This run uses the ASAP7 PDK with modified .lib files. The gates' delay, capacitance and power values were changed, so the results differ from those of the original ASAP7. The other PDK files (.lef, .gds, wire RC) are unchanged.

==> src/rtl/mmio_uart_tx.sv <==
// Memory-mapped 8N1 UART transmitter on the picorv32 native bus.
// Holds a 16-byte register window, a TX FIFO and a START/DATA/STOP serialiser.
module mmio_uart_tx #(
  parameter logic [31:0] BASE_ADDR   = 32'h0000_1000,
  parameter logic [15:0] DEFAULT_DIV = 16'd104,
  parameter int unsigned FIFO_DEPTH  = 4
) (
  input  logic        clk,
  input  logic        reset_n,
  input  logic        mem_valid,
  input  logic [31:0] mem_addr,
  input  logic [31:0] mem_wdata,
  input  logic [3:0]  mem_wstrb,
  output logic        mem_ready,
  output logic [31:0] mem_rdata,
  output logic        uart_tx
);

  localparam int unsigned PW = (FIFO_DEPTH > 1) ? $clog2(FIFO_DEPTH) : 1;
  localparam int unsigned LW = $clog2(FIFO_DEPTH + 1);
  localparam logic [LW-1:0] FULL_LVL = LW'(FIFO_DEPTH);

  typedef enum logic [1:0] {
    S_IDLE,
    S_START,
    S_DATA,
    S_STOP
  } state_t;

  state_t      r_state;
  state_t      w_state_nxt;
  logic [7:0]  r_mem [FIFO_DEPTH];
  logic [PW-1:0] r_wptr;
  logic [PW-1:0] r_rptr;
  logic [LW-1:0] r_level;
  logic [15:0] r_div;
  logic [15:0] r_cnt;
  logic [2:0]  r_bitcnt;
  logic [7:0]  r_shift;
  logic        r_tx;
  logic        r_ready;
  logic [31:0] r_rdata;

  logic        w_hit;
  logic        w_acc;
  logic [1:0]  w_sel;
  logic        w_wr;
  logic        w_empty;
  logic        w_full;
  logic        w_txwr;
  logic        w_push;
  logic        w_pop;
  logic        w_ack;
  logic        w_bit_end;
  logic [15:0] w_cnt_nxt;
  logic [2:0]  w_bitcnt_nxt;
  logic [7:0]  w_shift_nxt;
  logic        w_tx_nxt;
  logic [31:0] w_status;
  logic [31:0] w_rd;
  logic [15:0] w_div_new;

  assign w_hit     = mem_valid & (mem_addr[31:4] == BASE_ADDR[31:4]);
  assign w_acc     = w_hit & ~r_ready;
  assign w_sel     = mem_addr[3:2];
  assign w_wr      = |mem_wstrb;
  assign w_empty   = (r_level == '0);
  assign w_full    = (r_level == FULL_LVL);
  assign w_bit_end = (r_cnt == '0);

  // A TXDATA write to a full FIFO is held off unless the serialiser pops on the same edge.
  assign w_txwr = w_acc & (w_sel == 2'd0) & mem_wstrb[0];
  assign w_push = w_txwr & (~w_full | w_pop);
  assign w_ack  = w_acc & ~(w_txwr & ~w_push);

  assign w_div_new = {mem_wstrb[1] ? mem_wdata[15:8] : r_div[15:8],
                      mem_wstrb[0] ? mem_wdata[7:0]  : r_div[7:0]};

  always_comb begin
    w_status         = '0;
    w_status[0]      = (r_state != S_IDLE);
    w_status[1]      = w_full;
    w_status[2]      = w_empty;
    w_status[4 +: LW] = r_level;
    case (w_sel)
      2'd1:    w_rd = w_status;
      2'd2:    w_rd = {16'h0000, r_div};
      default: w_rd = '0;
    endcase
  end

  always_comb begin
    w_state_nxt  = r_state;
    w_pop        = 1'b0;
    w_tx_nxt     = r_tx;
    w_cnt_nxt    = w_bit_end ? (r_div - 16'd1) : (r_cnt - 16'd1);
    w_bitcnt_nxt = r_bitcnt;
    w_shift_nxt  = r_shift;
    case (r_state)
      S_IDLE: begin
        w_cnt_nxt = r_div - 16'd1;
        w_tx_nxt  = 1'b1;
        if (!w_empty) begin
          w_pop       = 1'b1;
          w_shift_nxt = r_mem[r_rptr];
          w_tx_nxt    = 1'b0;
          w_state_nxt = S_START;
        end
      end
      S_START: begin
        if (w_bit_end) begin
          w_tx_nxt     = r_shift[0];
          w_bitcnt_nxt = '0;
          w_state_nxt  = S_DATA;
        end
      end
      S_DATA: begin
        if (w_bit_end) begin
          if (r_bitcnt == 3'd7) begin
            w_tx_nxt    = 1'b1;
            w_state_nxt = S_STOP;
          end else begin
            w_bitcnt_nxt = r_bitcnt + 3'd1;
            w_shift_nxt  = {1'b0, r_shift[7:1]};
            w_tx_nxt     = r_shift[1];
          end
        end
      end
      S_STOP: begin
        if (w_bit_end) begin
          if (!w_empty) begin
            w_pop       = 1'b1;
            w_shift_nxt = r_mem[r_rptr];
            w_tx_nxt    = 1'b0;
            w_state_nxt = S_START;
          end else begin
            w_tx_nxt    = 1'b1;
            w_state_nxt = S_IDLE;
          end
        end
      end
      default: begin
        w_tx_nxt    = 1'b1;
        w_state_nxt = S_IDLE;
      end
    endcase
  end

  always_ff @(posedge clk or negedge reset_n) begin
    if (!reset_n) begin
      r_state  <= S_IDLE;
      r_cnt    <= '0;
      r_bitcnt <= '0;
      r_shift  <= '0;
      r_tx     <= 1'b1;
    end else begin
      r_state  <= w_state_nxt;
      r_cnt    <= w_cnt_nxt;
      r_bitcnt <= w_bitcnt_nxt;
      r_shift  <= w_shift_nxt;
      r_tx     <= w_tx_nxt;
    end
  end

  always_ff @(posedge clk or negedge reset_n) begin
    if (!reset_n) begin
      for (int unsigned i = 0; i < FIFO_DEPTH; i++) begin
        r_mem[i] <= '0;
      end
      r_wptr  <= '0;
      r_rptr  <= '0;
      r_level <= '0;
    end else begin
      if (w_push) begin
        r_mem[r_wptr] <= mem_wdata[7:0];
        r_wptr        <= r_wptr + 1'b1;
      end
      if (w_pop) begin
        r_rptr <= r_rptr + 1'b1;
      end
      case ({w_push, w_pop})
        2'b10:   r_level <= r_level + 1'b1;
        2'b01:   r_level <= r_level - 1'b1;
        default: r_level <= r_level;
      endcase
    end
  end

  always_ff @(posedge clk or negedge reset_n) begin
    if (!reset_n) begin
      r_ready <= 1'b0;
      r_rdata <= '0;
      r_div   <= DEFAULT_DIV;
    end else begin
      r_ready <= w_ack;
      r_rdata <= (w_ack & ~w_wr) ? w_rd : '0;
      if (w_ack && (w_sel == 2'd2) && (mem_wstrb[1:0] != 2'b00)) begin
        r_div <= (w_div_new == 16'h0000) ? 16'd1 : w_div_new;
      end
    end
  end

  assign mem_ready = r_ready;
  assign mem_rdata = r_rdata;
  assign uart_tx   = r_tx;

endmodule
==> config.mk <==
export PLATFORM = asap7
export DESIGN_NAME = mmio_uart_tx
export DESIGN_NICKNAME = d
export VERILOG_FILES = /design/src/rtl/mmio_uart_tx.sv
export SDC_FILE = /design/constraint.sdc
export NUM_CORES = 1
export LEC_CHECK = 0
export ABC_AREA = 1
export BC_NLDM_LIB_FILES = /design/modified/asap7sc7p5t_AO_RVT_FF_nldm_211120.lib /design/modified/asap7sc7p5t_INVBUF_RVT_FF_nldm_220122.lib /design/modified/asap7sc7p5t_OA_RVT_FF_nldm_211120.lib /design/modified/asap7sc7p5t_SIMPLE_RVT_FF_nldm_211120.lib /design/modified/asap7sc7p5t_SEQ_RVT_FF_nldm_220123.lib
export CAP_MARGIN = 20
export CORE_UTILIZATION = 64
export CORNER = BC
export DETAILED_ROUTE_END_ITERATION = 10
export DONT_BUFFER_PORTS = 1
export PLACE_DENSITY = 0.82
export SYNTH_ARGS = -nofsm -noshare
export SYNTH_HDL_FRONTEND = slang
export SYNTH_SLANG_ARGS = --single-unit
==> constraint.sdc <==
# times in ps, capacitances in fF
create_clock -name clk -period 250 [get_ports clk]
set_input_delay 12.5 -clock clk [delete_from_list [all_inputs] [get_ports clk]]
set_output_delay 12.5 -clock clk [all_outputs]
set_load 0.5 [all_outputs]
==> asap7_excerpts/config.mk <==
# From asap7/config.mk (excerpt)
# The design's config.mk overrides what is set with ?=.
export DONT_USE_CELLS          = *x1p*_ASAP7* *xp*_ASAP7*
export DONT_USE_CELLS          += SDF* ICG*
export PLACE_DENSITY ?= 0.60
export MIN_ROUTING_LAYER       ?= M2
export MIN_CLK_ROUTING_LAYER   ?= M4
export MAX_ROUTING_LAYER       ?= M7
==> asap7_excerpts/tech.lef <==
# From asap7/lef/asap7_tech_1x_201209.lef (excerpt)
LAYER M1
  TYPE ROUTING ;
  DIRECTION VERTICAL ;
  PITCH 0.036 ;
  WIDTH 0.018 ;
END M1
LAYER M2
  TYPE ROUTING ;
  DIRECTION HORIZONTAL ;
  WIDTH 0.018 ;
  PITCH 0.045 0.036 ;
END M2
LAYER M3
  TYPE ROUTING ;
  DIRECTION VERTICAL ;
  PITCH 0.036 ;
  WIDTH 0.018 ;
END M3
LAYER M4
  TYPE ROUTING ;
  DIRECTION HORIZONTAL ;
  PITCH 0.048 ;
  WIDTH 0.024 ;
END M4
LAYER M5
  TYPE ROUTING ;
  DIRECTION VERTICAL ;
  PITCH 0.048 ;
  WIDTH 0.024 ;
END M5
LAYER M6
  TYPE ROUTING ;
  DIRECTION HORIZONTAL ;
  PITCH 0.064 ;
  WIDTH 0.032 ;
END M6
LAYER M7
  TYPE ROUTING ;
  DIRECTION VERTICAL ;
  PITCH 0.064 ;
  WIDTH 0.032 ;
  TYPE ROUTING ;
  DIRECTION VERTICAL ;
END M7
# From asap7/lef/asap7sc7p5t_28_R_1x_220121a.lef (excerpt)
SITE asap7sc7p5t
  CLASS CORE ;
  SIZE 0.054 BY 0.270 ;
END asap7sc7p5t
==> asap7_excerpts/setRC.tcl <==
# From asap7/setRC.tcl (excerpt)
# Resistance in kohm and capacitance in fF, per um of wire. Final timing uses extracted values instead.
set_layer_rc -layer M2 -resistance 4.62311E-02 -capacitance 1.84542E-01
set_layer_rc -layer M3 -resistance 3.63251E-02 -capacitance 1.53955E-01
set_layer_rc -layer M4 -resistance 2.03083E-02 -capacitance 1.89434E-01
set_layer_rc -layer M5 -resistance 1.93005E-02 -capacitance 1.71593E-01
set_layer_rc -layer M6 -resistance 1.18619E-02 -capacitance 1.76146E-01
set_layer_rc -layer M7 -resistance 1.25311E-02 -capacitance 1.47030E-01
set_wire_rc -signal -resistance 3.23151E-02 -capacitance 1.73323E-01
set_wire_rc -clock -resistance 5.13971E-02 -capacitance 1.44549E-01
==> asap7_excerpts/modified/cells.lib <==
/* modified .lib (not the original values) */
/* An excerpt, not the whole library; the values are the modified ones that the flow read. Cells:
   for some kinds of gate, the type with the most total area after synthesis of run 1. Some cells of
   the worst setup path after layout of run 1 are included. Delay tables are given for some arcs of
   that path, cut to the rows and columns near its slews and loads. Where several tables fit an
   arc's edges, the slowest sets its delay; tables that set no delay on this path are left out.
   Further tables are examples, with their first few index points only. Units and nominal
   conditions, the same in each file, are given once. Other cells, attributes and tables are
   omitted. */
/* /design/modified/asap7sc7p5t_AO_RVT_FF_nldm_211120.lib (modified) */
library (asap7sc7p5t_AO_RVT_FF_nldm_211120) {
  delay_model : table_lookup;
  capacitive_load_unit (1,ff);
  leakage_power_unit : "1pW";
  time_unit : "1ps";
  voltage_unit : "1V";
  nom_voltage : 0.77;
  lu_table_template (delay_template_7x7_x1) {
    variable_1 : input_net_transition;
    variable_2 : total_output_net_capacitance;
  }
  cell (AO21x1_ASAP7_75t_R) {
    area : 0.08748;
    leakage_power () {
      value : 78.7345;
    }
    pin (Y) {
      direction : output;
      function : "(A1 * A2) + (B)";
      max_capacitance : 46.08;
    }
    pin (A1) {
      direction : input;
      capacitance : 0.818411;
    }
    pin (A2) {
      direction : input;
      capacitance : 0.837108;
    }
    pin (B) {
      direction : input;
      capacitance : 0.837491;
    }
  }
  cell (AOI21x1_ASAP7_75t_R) {
    area : 0.11664;
    pin (Y) {
      direction : output;
      function : "(!A1 * !B) + (!A2 * !B)";
      max_capacitance : 23.04;
      timing () {
        related_pin : "B";
        timing_sense : negative_unate;
        timing_type : combinational;
        when : "(A1 * !A2)";
        cell_fall (delay_template_7x7_x1) {
          index_1 ("5, 10, 20, 40");
          index_2 ("5.76, 11.52");
          values ( \
            "11.3311, 19.2549", \
            "12.6166, 20.5535", \
            "15.074, 23.04", \
            "19.4756, 28.1637" \
          );
        }
      }
    }
    pin (A1) {
      direction : input;
      capacitance : 1.63652;
    }
    pin (A2) {
      direction : input;
      capacitance : 1.4385;
    }
    pin (B) {
      direction : input;
      capacitance : 1.63894;
    }
  }
}
/* /design/modified/asap7sc7p5t_INVBUF_RVT_FF_nldm_220122.lib (modified) */
library (asap7sc7p5t_INVBUF_RVT_FF_nldm_211120) {
  lu_table_template (delay_template_7x7_x1) {
    variable_1 : input_net_transition;
    variable_2 : total_output_net_capacitance;
  }
  cell (BUFx2_ASAP7_75t_R) {
    area : 0.0729;
    leakage_power () {
      value : 146.994;
    }
    pin (Y) {
      direction : output;
      function : "A";
      max_capacitance : 92.16;
    }
    pin (A) {
      direction : input;
      capacitance : 0.588583;
    }
  }
  cell (BUFx3_ASAP7_75t_R) {
    area : 0.08748;
    pin (Y) {
      direction : output;
      function : "A";
      max_capacitance : 92.16;
      timing () {
        related_pin : "A";
        timing_sense : positive_unate;
        timing_type : combinational;
        cell_fall (delay_template_7x7_x1) {
          index_1 ("5, 10, 20");
          index_2 ("23.04, 46.08");
          values ( \
            "21.2632, 33.791", \
            "22.3999, 34.9334", \
            "24.5637, 37.0839" \
          );
        }
      }
    }
    pin (A) {
      direction : input;
      capacitance : 0.707383;
    }
  }
  cell (INVx1_ASAP7_75t_R) {
    area : 0.04374;
    leakage_power () {
      value : 41.0964;
    }
    pin (Y) {
      direction : output;
      function : "!A";
      max_capacitance : 46.08;
    }
    pin (A) {
      direction : input;
      capacitance : 0.622182;
    }
  }
  cell (INVx3_ASAP7_75t_R) {
    area : 0.0729;
    pin (Y) {
      direction : output;
      function : "!A";
      max_capacitance : 92.16;
      timing () {
        related_pin : "A";
        timing_sense : negative_unate;
        timing_type : combinational;
        cell_rise (delay_template_7x7_x1) {
          index_1 ("20, 40");
          index_2 ("1.44, 2.88, 5.76");
          values ( \
            "7.0783, 9.28131, 12.7644", \
            "9.38071, 12.4078, 17.0948" \
          );
        }
      }
    }
    pin (A) {
      direction : input;
      capacitance : 1.7831;
    }
  }
}
/* /design/modified/asap7sc7p5t_OA_RVT_FF_nldm_211120.lib (modified) */
library (asap7sc7p5t_OA_RVT_FF_nldm_211120) {
  lu_table_template (delay_template_7x7_x1) {
    variable_1 : input_net_transition;
    variable_2 : total_output_net_capacitance;
  }
  cell (OAI21x1_ASAP7_75t_R) {
    area : 0.11664;
    leakage_power () {
      value : 140.109;
    }
    pin (Y) {
      direction : output;
      function : "(!A1 * !A2) + (!B)";
      max_capacitance : 46.08;
      timing () {
        related_pin : "A1";
        timing_sense : negative_unate;
        timing_type : combinational;
        cell_rise (delay_template_7x7_x1) {
          index_1 ("5, 10, 20");
          index_2 ("0.72, 1.44");
          values ( \
            "8.15779, 10.2078", \
            "9.76859, 11.7865", \
            "12.4568, 14.9527" \
          );
        }
      }
    }
    pin (A1) {
      direction : input;
      capacitance : 1.35074;
    }
    pin (A2) {
      direction : input;
      capacitance : 1.17602;
    }
    pin (B) {
      direction : input;
      capacitance : 1.50299;
    }
  }
}
/* /design/modified/asap7sc7p5t_SIMPLE_RVT_FF_nldm_211120.lib (modified) */
library (asap7sc7p5t_SIMPLE_RVT_FF_nldm_250407) {
  lu_table_template (delay_template_7x7) {
    variable_1 : input_net_transition;
    variable_2 : total_output_net_capacitance;
  }
  power_lut_template (power_template_7x7) {
    variable_1 : input_transition_time;
    variable_2 : total_output_net_capacitance;
  }
  cell (AND2x2_ASAP7_75t_R) {
    area : 0.08748;
    cell_leakage_power : 167.243;
    leakage_power () {
      value : 167.243;
    }
    pin (Y) {
      direction : output;
      function : "(A * B)";
      max_capacitance : 92.16;
    }
    pin (A) {
      direction : input;
      capacitance : 0.497664;
    }
    pin (B) {
      direction : input;
      capacitance : 0.50777;
    }
  }
  cell (AND2x4_ASAP7_75t_R) {
    area : 0.1458;
    pin (Y) {
      direction : output;
      function : "(A * B)";
      max_capacitance : 184.32;
      timing () {
        related_pin : "A";
        timing_sense : positive_unate;
        timing_type : combinational;
        cell_fall (delay_template_7x7) {
          index_1 ("5, 10, 20");
          index_2 ("5.76, 11.52, 23.04");
          values ( \
            "14.8527, 18.2878, 24.5586", \
            "16.3818, 19.8189, 26.1007", \
            "19.3531, 22.7938, 29.0731" \
          );
        }
      }
    }
    pin (A) {
      direction : input;
      capacitance : 0.992895;
    }
    pin (B) {
      direction : input;
      capacitance : 0.956824;
    }
  }
  cell (NAND2x1_ASAP7_75t_R) {
    area : 0.08748;
    cell_leakage_power : 126.329;
    leakage_power () {
      value : 126.329;
    }
    pin (Y) {
      direction : output;
      function : "(!A) + (!B)";
      max_capacitance : 46.08;
      internal_power () {
        related_pin : "B";
        rise_power (power_template_7x7) {
          index_1 ("5, 10");
          index_2 ("0.72, 1.44, 2.88");
          values ( \
            "0.147625, 0.161402, 0.174008", \
            "0.134643, 0.146596, 0.160499" \
          );
        }
      }
    }
    pin (A) {
      direction : input;
      capacitance : 1.46741;
    }
    pin (B) {
      direction : input;
      capacitance : 1.46955;
    }
  }
  cell (NAND2x2_ASAP7_75t_R) {
    area : 0.1458;
    pin (Y) {
      direction : output;
      function : "(!A) + (!B)";
      max_capacitance : 92.16;
      timing () {
        related_pin : "B";
        timing_sense : negative_unate;
        timing_type : combinational;
        cell_fall (delay_template_7x7) {
          index_1 ("10, 20");
          index_2 ("2.88, 5.76, 11.52");
          values ( \
            "6.46832, 8.86672, 13.5184", \
            "7.98516, 11.0474, 15.9409" \
          );
        }
      }
    }
    pin (A) {
      direction : input;
      capacitance : 2.85476;
    }
    pin (B) {
      direction : input;
      capacitance : 3.02159;
    }
  }
  cell (NOR2x1_ASAP7_75t_R) {
    area : 0.08748;
    cell_leakage_power : 45.8729;
    leakage_power () {
      value : 45.8729;
    }
    pin (Y) {
      direction : output;
      function : "(!A * !B)";
      max_capacitance : 46.08;
    }
    pin (A) {
      direction : input;
      capacitance : 1.1766;
    }
    pin (B) {
      direction : input;
      capacitance : 1.19253;
    }
  }
  cell (NOR2x2_ASAP7_75t_R) {
    area : 0.1458;
    pin (Y) {
      direction : output;
      function : "(!A * !B)";
      max_capacitance : 92.16;
      timing () {
        related_pin : "B";
        timing_sense : negative_unate;
        timing_type : combinational;
        cell_rise (delay_template_7x7) {
          index_1 ("20, 40");
          index_2 ("5.76, 11.52, 23.04");
          values ( \
            "15.3822, 22.3944, 36.2466", \
            "19.6602, 28.1907, 42.2574" \
          );
        }
      }
    }
    pin (A) {
      direction : input;
      capacitance : 2.27697;
    }
    pin (B) {
      direction : input;
      capacitance : 2.40471;
    }
  }
  cell (OR4x1_ASAP7_75t_R) {
    area : 0.10206;
    cell_leakage_power : 60.7782;
    leakage_power () {
      value : 60.7782;
    }
    pin (Y) {
      direction : output;
      function : "(A) + (B) + (C) + (D)";
      max_capacitance : 46.08;
      timing () {
        related_pin : "A";
        timing_sense : positive_unate;
        timing_type : combinational;
        cell_rise (delay_template_7x7) {
          index_1 ("5, 10");
          index_2 ("0.72, 1.44");
          values ( \
            "5.94077, 7.16738", \
            "6.7896, 8.01769" \
          );
        }
      }
      internal_power () {
        related_pin : "D";
        rise_power (power_template_7x7) {
          index_1 ("5, 10, 20");
          index_2 ("0.72, 1.44, 2.88");
          values ( \
            "0.246708, 0.25474, 0.262075", \
            "0.244571, 0.252736, 0.259487", \
            "0.241841, 0.247559, 0.254281" \
          );
        }
      }
    }
    pin (A) {
      direction : input;
      capacitance : 0.624084;
    }
    pin (B) {
      direction : input;
      capacitance : 0.582963;
    }
    pin (C) {
      direction : input;
      capacitance : 0.581717;
    }
    pin (D) {
      direction : input;
      capacitance : 0.598921;
    }
  }
  cell (TIEHIx1_ASAP7_75t_R) {
    area : 0.04374;
    cell_leakage_power : 0.838901;
    leakage_power () {
      value : 0.838901;
    }
    pin (H) {
      direction : output;
      function : "1";
    }
  }
  cell (XOR2x2_ASAP7_75t_R) {
    area : 0.16038;
    cell_leakage_power : 175.069;
    leakage_power () {
      value : 175.069;
    }
    pin (Y) {
      direction : output;
      function : "(A * !B) + (!A * B)";
      max_capacitance : 92.16;
      timing () {
        related_pin : "A";
        timing_sense : non_unate;
        timing_type : combinational;
        cell_rise (delay_template_7x7) {
          index_1 ("5, 10, 20");
          index_2 ("1.44, 2.88, 5.76");
          values ( \
            "24.6444, 27.4026, 32.0978", \
            "26.2099, 28.9724, 33.6667", \
            "28.9324, 31.6973, 36.3945" \
          );
        }
      }
    }
    pin (A) {
      direction : input;
      capacitance : 0.876327;
    }
    pin (B) {
      direction : input;
      capacitance : 0.951931;
    }
  }
}
/* /design/modified/asap7sc7p5t_SEQ_RVT_FF_nldm_220123.lib (modified) */
library (asap7sc7p5t_SEQ_RVT_FF_nldm_220123) {
  lu_table_template (delay_template_7x7) {
    variable_1 : input_net_transition;
    variable_2 : total_output_net_capacitance;
  }
  power_lut_template (passive_power_template_7x1) {
    variable_1 : input_transition_time;
  }
  cell (DFFASRHQNx1_ASAP7_75t_R) {
    area : 0.37908;
    leakage_power () {
      value : 230.712;
    }
    pin (QN) {
      direction : output;
      function : "IQN";
      max_capacitance : 46.08;
      timing () {
        related_pin : "CLK";
        timing_sense : non_unate;
        timing_type : rising_edge;
        cell_fall (delay_template_7x7) {
          index_1 ("10, 20");
          index_2 ("2.88, 5.76, 11.52");
          values ( \
            "42.9821, 51.5532, 65.3795", \
            "45.4782, 54.0497, 67.8736" \
          );
        }
      }
    }
    pin (CLK) {
      direction : input;
      capacitance : 0.583656;
      internal_power () {
        when : "(!D * !RESETN * !SETN * !QN)";
        rise_power (passive_power_template_7x1) {
          index_1 ("5, 10");
          values ( \
            "0.230805, 0.227465" \
          );
        }
      }
    }
    pin (D) {
      direction : input;
      capacitance : 0.723178;
    }
    pin (RESETN) {
      direction : input;
      capacitance : 0.931374;
    }
    pin (SETN) {
      direction : input;
      capacitance : 1.35077;
    }
    ff (IQN,IQNN) {
      clear : "!SETN";
      clocked_on : "CLK";
      next_state : "!D";
      preset : "!RESETN";
    }
  }
}
The following results are with the modified .lib, not the original.
# The excerpt's cells in the synthesized netlist of run 1

Cells by type:

| cell type                     | count | area (sq um) |
|---|---|---|
| DFFASRHQNx1                   | 102   | 38.666 |
| OR4x1                         | 97    | 9.900 |
| NAND2x1                       | 111   | 9.710 |
| AO21x1                        | 99    | 8.661 |
| INVx1                         | 105   | 4.593 |
| BUFx2                         | 46    | 3.353 |
| AOI21x1                       | 23    | 2.683 |
| OAI21x1                       | 17    | 1.983 |
| XOR2x2                        | 12    | 1.925 |
| NOR2x1                        | 17    | 1.487 |
| AND2x2                        | 11    | 0.962 |
| NOR2x2                        | 5     | 0.729 |
| BUFx3                         | 7     | 0.612 |
| NAND2x2                       | 4     | 0.583 |
| AND2x4                        | 1     | 0.146 |
| INVx3                         | 2     | 0.146 |
| TIEHIx1                       | 1     | 0.044 |
| types not in the excerpt (22) | 98    | 13.122 |
| all cells                     | 758   | 99.304 |

# Worst setup path after layout of run 1, arc by arc

Extracted parasitics: loads include the wires, and delays are computed at the effective capacitance, not at the whole load.

Kind: register to register
Clock arrival at the launching flip-flop: 35.2 ps

Arc by arc:

| cell type   | arc       | edges        | input wire delay (ps) | slew at the input (ps) | output load (fF) | cell delay (ps) | output arrival (ps) |
|---|---|---|---|---|---|---|---|
| DFFASRHQNx1 | CLK -> QN | rise -> fall | 0.0                   | 18.0                   | 6.30             | 54.5            | 89.7 |
| INVx3       | A -> Y    | fall -> rise | 0.9                   | 39.7                   | 3.81             | 13.8            | 104.3 |
| NAND2x2     | B -> Y    | rise -> fall | 0.3                   | 17.2                   | 4.70             | 9.2             | 113.8 |
| AND2x4      | A -> Y    | fall -> fall | 0.2                   | 14.8                   | 6.08             | 17.8            | 131.9 |
| NAND2x2     | B -> Y    | fall -> rise | 0.4                   | 10.4                   | 2.51             | 7.5             | 139.8 |
| AOI21x1     | B -> Y    | rise -> fall | 0.2                   | 12.1                   | 8.13             | 15.3            | 155.2 |
| NOR2x2      | B -> Y    | fall -> rise | 2.2                   | 35.0                   | 5.89             | 18.4            | 175.8 |
| NOR2x2      | B -> Y    | rise -> fall | 0.7                   | 25.6                   | 0.75             | 7.6             | 184.2 |
| BUFx3       | A -> Y    | fall -> fall | 0.1                   | 12.4                   | 30.71            | 22.2            | 206.4 |
| AO21x1      | A1 -> Y   | fall -> fall | 8.7                   | 49.7                   | 1.56             | 21.2            | 236.3 |
| NAND2x1     | B -> Y    | fall -> rise | 0.1                   | 9.7                    | 0.87             | 6.4             | 242.8 |

Arrival: 242.9 ps
Data required time: 273.1 ps
Slack: 30.2 ps

The following results are with the modified .lib, not the original.
==> results of run 1 <==
power breakdown:
group	switching, W	internal (W)
Clock	0.000256	0.0000739
Combinational	0.000311	0.000133
Sequential	0.0000507	0.000373
cells in the final DEF, fill, tap and decap left out, drive strengths merged:
cell       synthesis  final
AOI22              5      5
OAI21             17     17
AO32               1      1
DFFASRHQN        102    102
AOI21             23     23
AO31              16     16
OR2               18     18
OR3                4      4
AND2              12     12
OA21               5      5
XOR2              12     12
OA22               2      2
NAND2            115    115
XNOR2              2      2
BUF               59     73
TIELO              1     16
AND3               6      6
OR5                4      4
NOR3               1      1
OR4               97     97
OA211              1      1
AO22               1      1
INV              121    128
NAND3              5      5
AO21              99     99
TIEHI              1    102
NOR2              22     22
AOI211             6      6
metrics by stage:
| stage | worst slack [ps] | area (um^2) | std cells | util [%] | hold WS [ps] |
|---|---|---|---|---|---|
| finish | 30.2 | 109 | 985 | 72.3 | 0.126 |
| global route | 23.3 | 109 | 985 | 72.3 | 0.156 |
| CTS | 35.4 | 109 | 982 | 72.0 | 0.0280 |
| detailed placement | 39.4 | 103 | 920 | 68.6 | 6.11 |
| global placement | 42.4 | 103 | 920 | 68.6 | 5.84 |
| floorplan | 65.0 | 104 | 874 | - | -10.5 |
final cells by class:
class	count	area (um^2)
Sequential cell	102	38.7
Clock inverter	7	0.816
Tie cell	118	5.16
Clock buffer	9	0.919
Timing Repair Buffer	64	5.29
Multi-Input combinational cell	474	50.0
Fill cell	764	41.8
Tap cell	90	2.62
Inverter	121	5.58
critical path: stages, from the launching register on:
cell and delay [ps]:
DFFASRHQNx1 54, INVx3 14, NAND2x2 9, AND2x4 18, NAND2x2 8, AOI21x1 15, NOR2x2 18, NOR2x2 8
BUFx3 22, AO21x1 21, NAND2x1 6
flip-flops by register name (all words and copies together), names as in the netlist:
| signal | flops |
|---|---|
| r_mem | 32 |
| mem_rdata | 16 |
| r_cnt | 16 |
| r_div | 16 |
| r_shift | 8 |
| r_bitcnt | 3 |
| r_level | 3 |
| r_rptr | 2 |
| r_state | 2 |
| r_wptr | 2 |
| mem_ready | 1 |
| uart_tx | 1 |
worst paths after layout:
path / start / endpoint / cells past startpoint
worst max-delay path: r_state[1] / r_mem[11] / 10
worst min-delay path: mem_wdata[3] / r_mem[3] / 5
worst max register to register: r_state[1] / r_mem[11] / 10
worst min register to register: r_shift[4] / r_shift[4] / 1
max in group asynchronous: reset_n / r_mem[15] / 7
min in group asynchronous: reset_n / r_mem[11] / 5
kinds of logic (layout without fill, tap and decap cells):
kind of cell / Yosys count / after routing / synth area share [%]
XOR/XNOR: 14 / 14 / 2.26
buffers and inverters: 180 / 201 / 10.6
flip-flops: 102 / 102 / 38.9
other: 2 / 118 / 0.0881
AO/OA/AOI/OAI: 176 / 176 / 20.1
AND/OR/NAND/NOR: 284 / 284 / 28.0
routing by layer:
metal,GRT usage (%),vias up
M1,-,2671
M2,27.0,3862
M3,23.3,617
M4,3.87,62
M5,2.55,0
M6,0,0
M7,0,-
==> impl_metrics.yaml, run 1 <==
place:
  gp_congestion: 0.622
  hpwl_um: 1400
  port_buffers: 0
setup_path:
  critical_path.max_fanout: 32
  cp.arrival_ps: 243
  r2r_slack_ps: 30
  cp-start-kind: "register"
  end_kind: "register"
  critPathRequiredTime_ps: 273
  critPathKind: "register to register"
sta:
  drv_slew: 0
  slew_headroom_pct: 70.5
  timing_hold_violations_final: 0
  tightest_slew_ps: 94.4
  skew_ps: 3.90
  timing.final.crit_share_pct: 87.9
  tns_ps: 0
  rsz0062_at_grt: "no"
  finalSetupViolCount: 0
  period_minus_slack_ps: 220
  fmax_mhz: 4550
global_routing:
  grt_max_degree: 65
  overflow: 0
  grt_use_total_pct: 11.6
  grt_pass1_wl_um: 3200
  grt_pass1_vias: 6701
synth:
  synth_top_area_share_pct: 38.9
  synth.area.top_cells: "DFFASRHQNx1, OR4x1, NAND2x1"
  synthArstFlopShare_pct: 100
  yosysWarnings: 1
  ys_ff_latch: 102
  ys_seq_area_share_pct: 38.9
  netlist_instances: 758
  syn_area_um2: 99.3
  synth_ff_type: "DFFASRHQNx1"
  synth_area_per_cell_um2: 0.131
  synth_top_cell_by_area: "DFFASRHQNx1"
  yosysMostFrequentCell: "NAND2x1"
  synth_cell_types: 39
  yosys-top-cells-count: "NAND2x1, INVx1, DFFASRHQNx1"
outcome:
  status: "complete, no violations"
clocking:
  cts_buffers: 9
  tritoncts: "built"
  cts_sinks: 102
  cts_setup_buffers: 0
  h-tree-depth: 3
  clock_latency_ps: 36
  clkTransAtPathRegs_ps: 20
  holdBufCountCts: 46
  cts-root-buf: "BUFx4"
  cts_buffer_depth: 2
power:
  p_per_area_nw_per_um2: 11000
  vdd_ir_drop_max_mv: 4.54
  power.total_w: 0.00120
  leakagePower_nw: 78.4
drt:
  vias: 7212
  post_drt_wl_per_cell_um: 2.01
  route.m4.wl_um: 283
  dr.pass1.iters: 4
  dr.max_layer_used: "M5"
  drt_iter0_markers: 270
  route.layer.m2.wl_um: 672
  final_antenna_net_count: 0
  wirelength_um: 1980
  wl_m3_um: 973
  viasPerCell: 7.32
  remaining_drc_errors: 0
floorplan:
  die-area_um2: 209
  die_h_um: 14.5
  io_pins: 105
  die-width_um: 14.5
  core_um2: 151
  num_rows: 45
  initial_core_util_pct: 65.8
layout:
  fin_nets: 961
  diodes: 0
  area_growth_pct: 9.87
  drive_gt1_share_pct: 19.4
hold_path:
  holdCritPathClass: "input pin to register"
run:
  maxCapViolCount: 0
No activity file was read; power rests on OpenSTA's default activity.
==> run 2: changes to the inputs <==
Settings changed: CORE_MARGIN set to 0.75, CORE_UTILIZATION 64 to 60, HOLD_SLACK_MARGIN set to 8.0, PLACE_DENSITY 0.82 to 0.78.
The following results are with the modified .lib, not the original.
==> impl_metrics.yaml, run 2 (synthesis gave the netlist of run 1 again) <==
clocking:
  tritoncts: "built"
  cts_buffer_depth: 2
  holdBufCountCts: 88
  clkTransAtPathRegs_ps: 18
  cts_sinks: 102
  clock_latency_ps: 37
  h-tree-depth: 3
  cts_setup_buffers: 0
  cts_buffers: 9
  cts-root-buf: "BUFx4"
place:
  port_buffers: 0
  gp_congestion: 0.604
  dp_cells: 927
  hpwl_um: 1380
drt:
  drt_iter0_markers: 215
  wirelength_um: 2030
  remaining_drc_errors: 0
  vias: 7461
  post_drt_wl_per_cell_um: 1.97
  dr.pass1.iters: 4
  viasPerCell: 7.23
  final_antenna_net_count: 0
setup_path:
  critical_path.max_fanout: 33
  worstSetupPathDepth: 12
  cp_slowest_cell: "DFFASRHQNx1"
  crit_family: "buffers and inverters"
  critPathRequiredTime_ps: 275
  cp_cell_sequence: "INVx4 -> NAND2x2 -> AND2x4 -> NAND2x2 -> AOI21x1 -> BUFx3 -> NOR3x2 -> BUFx3 -> OR4x1 -> BUFx2 -> INVx2 -> BUFx2"
  cp-start-kind: "register"
  cp.arrival_ps: 259
  r2r_cells: 12
  end_kind: "register"
  critPathKind: "register to register"
  path_buf_inv: 6
  critPathMaxStageDelay_ps: 53
sta:
  timing.final.crit_share_pct: 93.6
  slew_headroom_pct: 42.8
  whs_ps: 7.82
  timing_hold_violations_final: 0
  tns_ps: 0
  tightest_slew_ps: 183
  rsz0062_at_grt: "no"
  finalSetupViolCount: 0
  fmax_mhz: 4270
  period_minus_slack_ps: 234
  skew_ps: 3.62
  drv_slew: 0
layout:
  diodes: 0
  drive_gt1_share_pct: 23.1
  final-seq-area_um2: 38.7
  finish.utilization_pct: 68.8
  top_register: "r_mem"
  layout_commonest_cell: "NAND2x1"
  largest_reg_flops: 32
  area_growth_pct: 12.9
  final_cell_mix: "NAND2x1, INVx1, DFFASRHQNx1, TIEHIx1, AO21x1"
  fillCellCount: 810
  multiInputGateArea_um2: 50.0
  fin_nets: 1004
  instances_no_fill: 1032
global_routing:
  grt_use_total_pct: 12.1
  grt_pass1_vias: 6947
  grt_pass1_wl_um: 3300
  grt_max_degree: 99
  overflow: 0
outcome:
  status: "complete, no violations"
floorplan:
  die-area_um2: 206
  die-width_um: 14.4
  num_rows: 47
  io_pins: 105
  core_um2: 163
  initial_core_util_pct: 60.9
  die_h_um: 14.4
power:
  leakagePower_nw: 83.2
  p_per_area_nw_per_um2: 10500
  power.total_w: 0.00118
  vdd_ir_drop_max_mv: 3.87
hold_path:
  holdCritPathClass: "input pin to register"
  worstHoldPathCells: 6
run:
  maxCapViolCount: 0
## run 2: cell types whose count changed in the layout (fill, tap and decap cells not counted), sizes merged
cell and change:
INV -1, BUF +43, CKINVDC +1
## run 2: report_power, final
group | leakage (nW) | switching, W | internal [W]
Combinational | 66.8 | 0.000310 | 0.000138
Clock | 1.67 | 0.000237 | 0.0000654
Sequential | 14.7 | 0.0000502 | 0.000374
Total | 83.2 | 0.000598 | 0.000577
## run 2: path summary, 6_finish.rpt
kind	startpoint	endpoint	slack (ps)
worst max-delay path	r_state[0]	mem_rdata[6]	16
worst min-delay path	mem_wdata[7]	r_mem[31]	8
worst max register to register	r_state[0]	mem_rdata[6]	16
worst min register to register	r_shift[2]	r_shift[2]	36
max in group asynchronous	reset_n	r_mem[24]	176
min in group asynchronous	reset_n	uart_tx	12
## run 2: metrics by stage
stage / setup WS [ps] / instance area (um^2)
after detailed placement: 43.6 / 104
final: 16.0 / 112
after CTS: 30.0 / 112
after global routing: 16.9 / 112
after global placement: 46.6 / 104
after floorplan: 65.0 / 104
## run 2: worst reg2reg max path: cells and delay by family (launching register included)
family,cells,stage delay [ps]
compound gates,1,13
simple gates,5,86
flops,1,53
buf+inv,6,71
## run 2: routing by layer
metal / wire, um / GRT usage (%) / vias up
M7: 0 / 0 / -
M4: 256 / 3.31 / 55
M2: 729 / 29.0 / 4025
M5: 43 / 2.62 / 0
M1: - / - / 2757
M6: 0 / 0 / 0
M3: 1000 / 24.4 / 624
## run 2: layout make-up
cell class / count / share of cell area (%)
well taps: 94 / 2.44
flip-flops and latches: 102 / 34.5
inverters: 121 / 4.98
tie cells: 118 / 4.60
multi-input cells: 474 / 44.6
clock inverters: 7 / 0.689
clock buffers: 9 / 0.819
repair buffers: 107 / 7.37
==> run 3: changes to the inputs <==
Settings changed: RECOVER_POWER set to 25.
The following results are with the modified .lib, not the original.
==> impl_metrics.yaml, run 3 (synthesis gave the netlist of run 1 again) <==
outcome:
  status: "finished with violations"
  violations: "capacitance limit"
power:
  p_per_area_nw_per_um2: 10500
  combPwrFrac_pct: 38.1
  leakagePower_nw: 82.9
  switching_share_pct: 50.9
  vdd_ir_drop_max_mv: 3.87
  p_sw_w: 0.000598
  clkPwrFrac_pct: 25.8
  seq_power_share_pct: 36.2
  p_int_w: 0.000578
drt:
  post_drt_wl_per_cell_um: 1.97
  wl_m3_um: 1000
  vias: 7461
  viasPerCell: 7.23
  route.m4.wl_um: 255
  remaining_drc_errors: 0
  route.layer.m2.wl_um: 729
  final_antenna_net_count: 0
  wirelength_um: 2030
  dr.pass1.iters: 4
  drt_iter0_markers: 215
place:
  placed_area_um2: 104
  hpwl_um: 1380
  port_buffers: 0
  gp_congestion: 0.604
layout:
  fillCellCount: 809
  diodes: 0
  drive_gt1_share_pct: 23.1
  area_growth_pct: 12.8
  fin_nets: 1004
  layout_commonest_cell: "NAND2x1"
  final-seq-area_um2: 38.7
  top_register: "r_mem"
  multiInputGateArea_um2: 50.0
  final_cell_mix: "NAND2x1, INVx1, DFFASRHQNx1, TIEHIx1, AO21x1"
  stdcell_area_um2: 112
  largest_reg_flops: 32
setup_path:
  end_kind: "register"
  cp-start-kind: "register"
  critical_path.max_fanout: 33
  critPathRequiredTime_ps: 275
  cp.arrival_ps: 259
  critPathKind: "register to register"
sta:
  slew_headroom_pct: 5.25
  period_minus_slack_ps: 234
  timing_hold_violations_final: 0
  skew_ps: 3.62
  fmax_mhz: 4270
  tightest_slew_ps: 303
  tns_ps: 0
  rsz0062_at_grt: "no"
  drv_slew: 0
  finalSetupViolCount: 0
  timing.final.crit_share_pct: 93.6
clocking:
  cts_setup_buffers: 0
  holdBufCountCts: 88
  h-tree-depth: 3
  tritoncts: "built"
  cts-root-buf: "BUFx4"
  cts_sinks: 102
  cts_buffers: 9
  cts_buffer_depth: 2
  clkTransAtPathRegs_ps: 18
  clock_latency_ps: 37
floorplan:
  core_um2: 163
  die_h_um: 14.4
  die-width_um: 14.4
  io_pins: 105
  die-area_um2: 206
  num_rows: 47
  initial_core_util_pct: 60.9
global_routing:
  grt_pass1_wl_um: 3300
  overflow: 0
  grt_max_degree: 99
  grt_pass1_vias: 6947
  grt_use_total_pct: 12.1
hold_path:
  holdCritPathClass: "input pin to register"
run:
  maxCapViolCount: 1
-- run 3: through the flow --
stage	setup slack [ps]	util, %	hold WS (ps)	instances	power (W)
4_1_cts	30.0	68.7	8.05	1031	0.00117
2_1_floorplan	65.0	-	-10.5	874	0.000813
3_5_place_dp	43.6	63.6	6.28	927	0.000841
3_3_place_gp	46.6	63.6	5.88	927	0.000832
5_1_grt	16.9	68.7	8.35	1032	0.00122
6_report	16.0	68.7	7.82	1032	0.00118
-- run 3: power by group through the flow --
stage | clock network [W] | registers (W) | logic [W]
6_report | 0.000303 | 0.000425 | 0.000447
5_1_grt | 0.000323 | 0.000428 | 0.000469
4_1_cts | 0.000304 | 0.000424 | 0.000447
3_5_place_dp | 0 | 0.000433 | 0.000407
3_3_place_gp | 0 | 0.000431 | 0.000401
2_1_floorplan | 0 | 0.000429 | 0.000383
-- run 3: routing by layer --
metal,up-vias,track usage (%),share of wire (%)
M3,625,24.4,49
M5,0,2.62,2.2
M4,58,3.31,13
M2,4021,29.0,36
M6,0,0,0
M7,-,0,0
M1,2757,-,-
-- run 3: worst max-delay path, cell delays in order, from the launching register on --
cell and delay (ps):
DFFASRHQNx1 53, INVx4 12, NAND2x2 11, AND2x4 19, NAND2x2 6, AOI21x1 13
BUFx3 19, NOR3x2 9, BUFx3 17, OR4x1 21, BUFx2 9, INVx2 4
BUFx2 8
-- run 3: layout make-up --
class,instances,area share [%]
well taps,94,2.45
repair buffers,107,7.23
tie cells,118,4.61
inverters,121,4.99
clock inverters,7,0.690
multi-input cells,474,44.7
clock buffers,9,0.820
flip-flops and latches,102,34.5
-- run 3: final timing paths --
check / start / endpoint / slack (ps) / depth (start not counted)
worst min register to register: r_shift[2] / r_shift[2] / 36 / 1
worst max register to register: r_state[0] / mem_rdata[6] / 16 / 12
worst min-delay path: mem_wdata[7] / r_mem[31] / 8 / 6
min in group asynchronous: reset_n / uart_tx / 13 / 6
max in group asynchronous: reset_n / r_mem[24] / 121 / 6
worst max-delay path: r_state[0] / mem_rdata[6] / 16 / 12
